`config.mk`:
```
export PLATFORM = asap7
export DESIGN_NAME = garage_door_motion_sequencer
export DESIGN_NICKNAME = d
export VERILOG_FILES = /design/src/rtl/garage_door_pkg.sv /design/src/rtl/door_btn_debounce.sv /design/src/rtl/garage_door_motion_sequencer.sv
export SDC_FILE = /design/constraint.sdc
export NUM_CORES = 1
export LEC_CHECK = 0
export ABC_CLOCK_PERIOD_IN_PS = 390
export BUFFER_PORTS_ARGS = -buffer_cell BUFx2_ASAP7_75t_R
export CAP_MARGIN = 20
export CORE_UTILIZATION = 25
export CORNER = TC
export CTS_CLUSTER_SIZE = 20
export DETAILED_ROUTE_END_ITERATION = 6
export PLACE_DENSITY_LB_ADDON = 0.05
export SYNTH_ARGS = -nofsm -noshare
export SYNTH_HDL_FRONTEND = slang
export SYNTH_SLANG_ARGS = --single-unit
```
`constraint.sdc`:
```
# times in ps, capacitances in fF
create_clock -name CLK -period 390 [get_ports CLK]
set_input_delay 78 -clock CLK [delete_from_list [all_inputs] [get_ports CLK]]
set_output_delay 78 -clock CLK [all_outputs]
set_load 0.5 [all_outputs]
```
`src/rtl/garage_door_pkg.sv`:
```
// Shared definitions for the garage door motion sequencer: state encoding,
// travel direction and default timing parameters.
package garage_door_pkg;

    typedef enum logic [2:0] {
        STOPPED     = 3'd0,
        IDLE_CLOSED = 3'd1,
        OPENING     = 3'd2,
        IDLE_OPEN   = 3'd3,
        CLOSING     = 3'd4,
        DEADTIME    = 3'd5,
        FAULT       = 3'd6
    } state_t;

    typedef enum logic {
        DIR_DOWN = 1'b0,
        DIR_UP   = 1'b1
    } dir_t;

    localparam int unsigned DEF_DEBOUNCE_CYCLES  = 4;
    localparam int unsigned DEF_DEADTIME_CYCLES  = 8;
    localparam int unsigned DEF_TRAVEL_TIMEOUT   = 1000;
    localparam int unsigned DEF_AUTOCLOSE_CYCLES = 2000;
    localparam int unsigned DEF_CNT_W            = 16;

endpackage

```
`src/rtl/door_btn_debounce.sv`:
```
// Push-button debouncer: the level output rises once the raw input has been
// sampled high on DEBOUNCE_CYCLES consecutive edges, and drops as soon as a
// low sample is seen.
module door_btn_debounce #(
    parameter int unsigned DEBOUNCE_CYCLES = 4
) (
    input  logic CLK,
    input  logic RST,
    input  logic raw,
    output logic level
);

    localparam int unsigned W = $clog2(DEBOUNCE_CYCLES + 1);
    localparam logic [W-1:0] CNT_LAST = W'(DEBOUNCE_CYCLES - 1);
    localparam logic [W-1:0] CNT_FULL = W'(DEBOUNCE_CYCLES);

    logic [W-1:0] cnt;

    // Count consecutive high samples, saturating at the threshold
    always_ff @(posedge CLK or posedge RST) begin
        if (RST) begin
            cnt   <= '0;
            level <= 1'b0;
        end else if (!raw) begin
            cnt   <= '0;
            level <= 1'b0;
        end else if (cnt != CNT_FULL) begin
            cnt <= cnt + 1'b1;
            if (cnt == CNT_LAST) begin
                level <= 1'b1;
            end
        end
    end

endmodule

```
`src/rtl/garage_door_motion_sequencer.sv`:
```
// Top-level garage door control: debounces and merges the wall button and
// remote into a single request pulse, then sequences the motor pair with
// dead-time on reversal, obstruction reversal, auto-close and fault latching.
module garage_door_motion_sequencer
    import garage_door_pkg::*;
#(
    parameter int unsigned DEBOUNCE_CYCLES  = DEF_DEBOUNCE_CYCLES,
    parameter int unsigned DEADTIME_CYCLES  = DEF_DEADTIME_CYCLES,
    parameter int unsigned TRAVEL_TIMEOUT   = DEF_TRAVEL_TIMEOUT,
    parameter int unsigned AUTOCLOSE_CYCLES = DEF_AUTOCLOSE_CYCLES,
    parameter int unsigned CNT_W            = DEF_CNT_W
) (
    input  logic       CLK,
    input  logic       RST,
    input  logic       Btn_Wall,
    input  logic       Btn_Remote,
    input  logic       Obstruct,
    input  logic       UP_Max,
    input  logic       DN_Max,
    output logic       UP_M,
    output logic       DN_M,
    output logic       Fault,
    output logic [2:0] State
);

    // Timer is cleared on the entry edge, so comparing against N-1 makes the
    // state last exactly N cycles before the timed transition fires.
    localparam logic [CNT_W-1:0] TRAVEL_LAST = CNT_W'(TRAVEL_TIMEOUT - 1);
    localparam logic [CNT_W-1:0] DEAD_LAST   = CNT_W'(DEADTIME_CYCLES - 1);
    localparam logic [CNT_W-1:0] AUTO_LAST   = CNT_W'(AUTOCLOSE_CYCLES - 1);
    localparam bit               AUTO_EN     = (AUTOCLOSE_CYCLES != 0);

    logic deb_wall;
    logic deb_remote;
    logic deb_any;
    logic deb_any_q;
    logic req;

    state_t           state;
    dir_t             last_dir;
    logic [CNT_W-1:0] timer;

    door_btn_debounce #(.DEBOUNCE_CYCLES(DEBOUNCE_CYCLES)) u_deb_wall (
        .CLK   (CLK),
        .RST   (RST),
        .raw   (Btn_Wall),
        .level (deb_wall)
    );

    door_btn_debounce #(.DEBOUNCE_CYCLES(DEBOUNCE_CYCLES)) u_deb_remote (
        .CLK   (CLK),
        .RST   (RST),
        .raw   (Btn_Remote),
        .level (deb_remote)
    );

    assign deb_any = deb_wall | deb_remote;

    // One-cycle request pulse on the rising edge of either debounced button
    always_ff @(posedge CLK or posedge RST) begin
        if (RST) begin
            deb_any_q <= 1'b0;
            req       <= 1'b0;
        end else begin
            deb_any_q <= deb_any;
            req       <= deb_any & ~deb_any_q;
        end
    end

    // Door sequencing FSM with shared saturating state timer
    always_ff @(posedge CLK or posedge RST) begin
        if (RST) begin
            state    <= STOPPED;
            timer    <= '0;
            last_dir <= DIR_DOWN;
        end else begin
            if (timer != '1) begin
                timer <= timer + 1'b1;
            end
            if (state != FAULT && UP_Max && DN_Max) begin
                state <= FAULT;
                timer <= '0;
            end else begin
                case (state)
                    STOPPED: begin
                        if (UP_Max) begin
                            state <= IDLE_OPEN;
                            timer <= '0;
                        end else if (DN_Max) begin
                            state <= IDLE_CLOSED;
                            timer <= '0;
                        end else if (req) begin
                            timer <= '0;
                            if (last_dir == DIR_DOWN) begin
                                state    <= OPENING;
                                last_dir <= DIR_UP;
                            end else begin
                                state    <= CLOSING;
                                last_dir <= DIR_DOWN;
                            end
                        end
                    end
                    IDLE_CLOSED: begin
                        if (req) begin
                            state    <= OPENING;
                            last_dir <= DIR_UP;
                            timer    <= '0;
                        end
                    end
                    OPENING: begin
                        if (UP_Max) begin
                            state <= IDLE_OPEN;
                            timer <= '0;
                        end else if (timer == TRAVEL_LAST) begin
                            state <= FAULT;
                            timer <= '0;
                        end else if (req) begin
                            state    <= STOPPED;
                            last_dir <= DIR_UP;
                            timer    <= '0;
                        end
                    end
                    IDLE_OPEN: begin
                        if (Obstruct) begin
                            timer <= '0;
                        end
                        if ((req && !Obstruct) || (AUTO_EN && timer == AUTO_LAST)) begin
                            state    <= CLOSING;
                            last_dir <= DIR_DOWN;
                            timer    <= '0;
                        end
                    end
                    CLOSING: begin
                        if (DN_Max) begin
                            state <= IDLE_CLOSED;
                            timer <= '0;
                        end else if (Obstruct || req) begin
                            state <= DEADTIME;
                            timer <= '0;
                        end else if (timer == TRAVEL_LAST) begin
                            state <= FAULT;
                            timer <= '0;
                        end
                    end
                    DEADTIME: begin
                        if (timer == DEAD_LAST) begin
                            state    <= OPENING;
                            last_dir <= DIR_UP;
                            timer    <= '0;
                        end
                    end
                    FAULT: begin
                        state <= FAULT;
                    end
                    default: begin
                        state <= FAULT;
                        timer <= '0;
                    end
                endcase
            end
        end
    end

    // Moore outputs decoded straight from the state register
    always_comb begin
        UP_M  = (state == OPENING);
        DN_M  = (state == CLOSING);
        Fault = (state == FAULT);
        State = state;
    end

endmodule
```
# Word-level counts from Yosys, hierarchy flattened
# Index checks and enable logic that the tools add are counted.
[word_totals]
reg_bits = 30
inputBits = 7
word_cells = 109
[classes]
addsub = 3
eq_ne = 32
muxes = 49
n_bitwise = 4
n_reduce_logical = 12
[op_table]
columns = ["op", "n"]
rows = [
  ["two-way mux 16 bit", 13],
  ["case mux 16 bit (7 select lines)", 1],
  ["two-way mux 3 bit", 18],
  ["!= test 3 bit (second input constant)", 6],
  ["case mux 3 bit (6 select lines)", 1],
  ["adder 16 x 1 -> 16 bit (second input constant)", 1],
  ["== test 16 x 10 -> 1 bit (second input constant)", 1],
  ["== test 16 x 11 -> 1 bit (second input constant)", 1],
  ["== test 16 x 3 -> 1 bit (second input constant)", 1],
  ["!= test 16 bit (second input constant)", 1],
  ["two-way mux 1 bit", 15],
  ["!= test 2 bit (second input constant)", 7],
  ["== test 3 x 2 -> 1 bit (second input constant)", 4],
  ["!= test 5 x 2 -> 1 bit (second input constant)", 2],
  ["== test 3 bit (second input constant)", 3],
  ["AND reduction 9 bit", 1],
  ["!= test 2 x 1 -> 1 bit (second input constant)", 4],
  ["adder 3 x 1 -> 3 bit (second input constant)", 2],
  ["AND reduction 6 bit", 1],
  ["!= test 5 bit (second input constant)", 1],
  ["case mux 1 bit (5 select lines)", 1],
  ["nonzero test 5 bit", 1],
  ["AND reduction 2 bit", 2],
  ["== test 3 x 1 -> 1 bit (second input constant)", 1],
  ["7 further kinds", 11],
]

# Depth between registers and ports, before layout
[depth]
depth_word = 7
mapped_depth = 8
depth_no_buf = 6

# By module
# From an unflattened synthesis, not the netlist that was laid out.
[hier_totals]
hier_cells = 197
hier_area_um2 = 27.687
[by_module_without_submodules]
columns = ["mod", "instances", "cells_each", "area_each_um2"]
rows = [
  ["garage_door_motion_sequencer", 1, 163, 22.439],
  ["door_btn_debounce", 2, 17, 2.624],
]

# Worst setup path after synthesis
# Ideal clock, no wire load.
[synth_timing]
kind = "reg-to-reg"
startpoint = "register timer[0]"
endpoint = "register timer[14]"
t_arrival_ps = 299.4
required_ps = 370.2
path_slack_ps = 70.8
stages_incl_launch_ff = 7
synth_period_minus_slack_ps = 319.2
path_cell_list = "DFFASRHQNx1 -> OR5x1 -> OR4x2 -> OR2x6 -> OR3x1 -> NAND2x1 -> AND3x2"
[synth_between]
elab_chain_cells = 7
elab_cells_between_ends = 20
classes_between = "1 x add/sub; 4 x eq/ne; 14 x mux; 1 x reduce/logical"
[synth_lines]
columns = ["item", "line_no", "rtl"]
rows = [
  ["start: declaration", "garage_door_motion_sequencer.sv:41", "logic [CNT_W-1:0] timer;"],
  ["start signal: assignment", "garage_door_motion_sequencer.sv:78", "timer <= timer + 1'b1;"],
  ["adder 16 x 1 -> 16 bit or != test 16 bit (tied branches)", "garage_door_motion_sequencer.sv:78, garage_door_motion_sequencer.sv:77", ""],
  ["two-way mux 16 bit", "garage_door_motion_sequencer.sv:77", "if (timer != '1) begin"],
  ["two-way mux 16 bit (on tied branches)", "--", ""],
  ["two-way mux 16 bit (on tied branches)", "garage_door_motion_sequencer.sv:137, garage_door_motion_sequencer.sv:89, garage_door_motion_sequencer.sv:114", ""],
  ["two-way mux 16 bit (on tied branches)", "garage_door_motion_sequencer.sv:134, garage_door_motion_sequencer.sv:86, garage_door_motion_sequencer.sv:111", ""],
  ["case mux 16 bit (7 select lines) (*)", "garage_door_motion_sequencer.sv:84", "case (state)"],
  ["two-way mux 16 bit (*)", "garage_door_motion_sequencer.sv:80", "if (state != FAULT && UP_Max && DN_Max) begin"],
]
# Every way passes the cells marked *; elsewhere a longest branch is shown, timed or not.
# A chain may end at the register's enable or synchronous reset.

# Final worst setup path
[layout_timing]
startpoint = "register timer[2]"
endpoint = "register timer[14]"
# Same word-level chain as after synthesis.

==> metrics.cfg <==
[floorplanning]
ios=13
coreArea_um2=106
start_util=0.255
rows=38
dieArea_um2=154
die_h_um=12.4
die_w_um=12.4

[timing]
tns_ps=0
slew_headroom=0.496
fmax_ghz=2.95
finClkSkew_ps=5.78
setup_slack_ps=51.4
setup_violations=0
slew_viol_final=0
period_share=0.868
grt_setup_unrepaired=no
worstMarginPinSlew_ps=161
fin_crit_ps=339
hold_viol_final=0

[min_path]
min_to=u_deb_wall.cnt[1]
hold_depth=2
min-delay-start=Btn_Wall
hp-class=in -> reg

[final_layout]
drive_above_1_share=0.314
stdcell_count=315
diodes=0
syn2layout_area_growth_pct=17.9
register_area_um2=11.4
nets=245
multi_input_area_um2=14.2
n_fill_cell=547
finalInstanceArea_um2=31.9

[worst_setup_path]
rr_endpoint=timer[14]
start_kind=flip-flop
rrSetupSlack_ps=51
cp_data_required_time_ps=426
worstPathMaxFanout=5
worstSetupEndpointType=flip-flop
r2r_cells=6
reg2reg_from=timer[2]
crit_arrival_ps=374
path_class=reg -> reg

[clocking]
ctsHoldBuffers=0
cts.path.max_buffers=2
clk_latency_ps=54
clk_pin_slew_ps=36
cts_setup_buffers=0
cts_resized=0
cts_tree=done
cts_sinks=30
numCtsBuffers=5
cts_root_buffer=BUFx2
cts-htree-levels=2

[placement]
io_buffer_count=12
dp.cells=307
hpwl_um=393
place_ws_ps=55.8
routabilityCongestion=0.526
placed_cell_area_um2=31.3

[power_and_ir_drop]
switching_share=0.357
power_per_cell_area_nw_per_um2=4240
clkPwrFrac=0.389
switchingPower_mw=0.0483
power_frac_comb=0.129
p_total_mw=0.136
p_int_mw=0.0871
seqPwrFrac=0.482
p_leak_nw=24.6
ir_worst_vdd_v=0.00143

[yosys]
synth_comb_area_leader=simple AND/OR/NAND/NOR gates
syn_area_um2=27.1
syn_inst=192
syn_avg_cell_area_um2=0.141
synth_warnings=1
synth_fa_ha_area_frac=0.00484
synth_compound_area_frac=0.176
synth_top_flop_cell=DFFASRHQNx1
synth_cell_types=36
synth_seq_cells=30
synth-xor-area-share=0.0710
synthSimpleGateAreaFrac=0.272
seq_area_frac_synth=0.420
async_reset_ff_frac=1.00

[job]
max-cap-violations=0

[global_route]
grtUsageTotal=0.0438
grt_max_degree=19
overflow=0
grt_pass1_vias=1684
grt_pass1_wl_um=839

[route]
wl_m2_um=252
viasPerCell=5.82
routedWlPerCell_um=1.67
dr_total_vias=1834
wl_m3_um=234
antenna_left=0
routed_wl_um=525
drc_errors=0
drtPass1Iterations=3
route.m4.wl_um=28
drtIter0Drc=41

[status]
status=finished, final reports clean

## synthesized netlist by cell type, drive strengths merged (2+ instances only)
cell | count | area (µm²)
NAND2 | 12 | 1.05
AOI22 | 2 | 0.292
AO221 | 2 | 0.292
AO21 | 11 | 0.962
NOR3 | 2 | 0.321
AOI21 | 4 | 0.467
OR5 | 2 | 0.233
OA211 | 7 | 0.816
BUF | 6 | 0.467
OAI21 | 2 | 0.233
OR4 | 8 | 0.831
OR2 | 4 | 0.437
AND3 | 6 | 0.539
AND4 | 6 | 0.612
OR3 | 9 | 0.802
OA21 | 9 | 0.919
XNOR2 | 6 | 0.962
INV | 23 | 1.02
AND2 | 12 | 1.05
XOR2 | 6 | 0.962
NOR2 | 13 | 1.14
DFFASRHQN | 30 | 11.4
AND5 | 3 | 0.350
## flip-flops by register name, indices dropped and copies added (netlist names)
signal and count:
timer 16, State 3, u_deb_remote.cnt 3, u_deb_wall.cnt 3, deb_any_q 1, last_dir 1
req 1, u_deb_remote.level 1, u_deb_wall.level 1
## critical path: stages (launching register included)
cell	delay [ps]
DFFASRHQNx1	80
OR5x1	61
OR4x2	58
OR2x6	34
OR3x1	41
NAND2x1	15
AND3x2	30
## power by group through the flow
| stage | registers [mW] | clock network [mW] | logic (mW) |
|---|---|---|---|
| final | 0.0653 | 0.0527 | 0.0175 |
| after global routing | 0.0656 | 0.0583 | 0.0187 |
| after CTS | 0.0653 | 0.0554 | 0.0176 |
| after detailed placement | 0.0674 | 0 | 0.0176 |
| after global placement | 0.0675 | 0 | 0.0177 |
| after floorplan | 0.0670 | 0 | 0.0147 |
## cell usage in the layout, fill, tap and decap left out, types with 2 or more instances in the layout
master	count
OR2x2	3
XOR2x2	6
DFFASRHQNx1	30
INVx1	22
AOI21x1	4
AND2x2	12
AO221x1	2
AND4x1	6
NAND2x1	12
BUFx2	17
AND3x1	5
AOI22x1	2
AO21x1	11
OA211x2	7
AND5x1	3
OA21x2	9
BUFx3	4
NOR2x1	13
OR3x1	8
XNOR2x2	6
OAI21x1	2
NOR3x1	2
INVx4	2
TIEHIx1	30
OR4x1	7
OR5x1	2
## logic make-up (layout without fill, tap and decap cells)
| family | after synthesis | in the layout |
|---|---|---|
| other cells | 1 | 30 |
| flops | 30 | 30 |
| compound gates | 42 | 42 |
| xor+xnor | 12 | 12 |
| fa+ha+maj | 1 | 1 |
| simple gates | 77 | 77 |
| buf+inv | 29 | 47 |
## layout make-up
cell class              instances  share of cell area
clock buffers                   5              0.0114
multi-input cells             132               0.444
inverters                      23              0.0319
repair buffers                 16              0.0383
clock inverters                 3             0.00776
flip-flops and latches         30               0.356
well taps                      76              0.0694
tie cells                      30              0.0411
## stage by stage
step | hold slack, ps | util
final | 41.3 | 0.300
after global routing | 34.7 | 0.300
after CTS | 38.6 | 0.300
after detailed placement | 57.1 | 0.295
after global placement | 57.3 | 0.295
after floorplan | 53.3 | -
## worst max-delay path by stage
stage,from,end,slack (ps),depth (start not counted)
2_1_floorplan,timer[0],timer[14],71,6
3_3_place_gp,timer[0],timer[14],58,6
3_5_place_dp,timer[12],timer[13],56,6
4_1_cts,timer[12],timer[11],50,6
5_1_grt,timer[12],timer[11],40,6
6_report,timer[2],timer[14],51,6
## layer usage
| metal | vias up | track usage | part of all wire |
|---|---|---|---|
| M7 | - | 0 | 0 |
| M6 | 0 | 0 | 0 |
| M5 | 0 | 0.0139 | 0.021 |
| M4 | 10 | 0.0150 | 0.053 |
| M3 | 54 | 0.0774 | 0.45 |
| M2 | 1041 | 0.109 | 0.48 |
| M1 | 729 | - | - |
(Power assumes the default switching activity.)
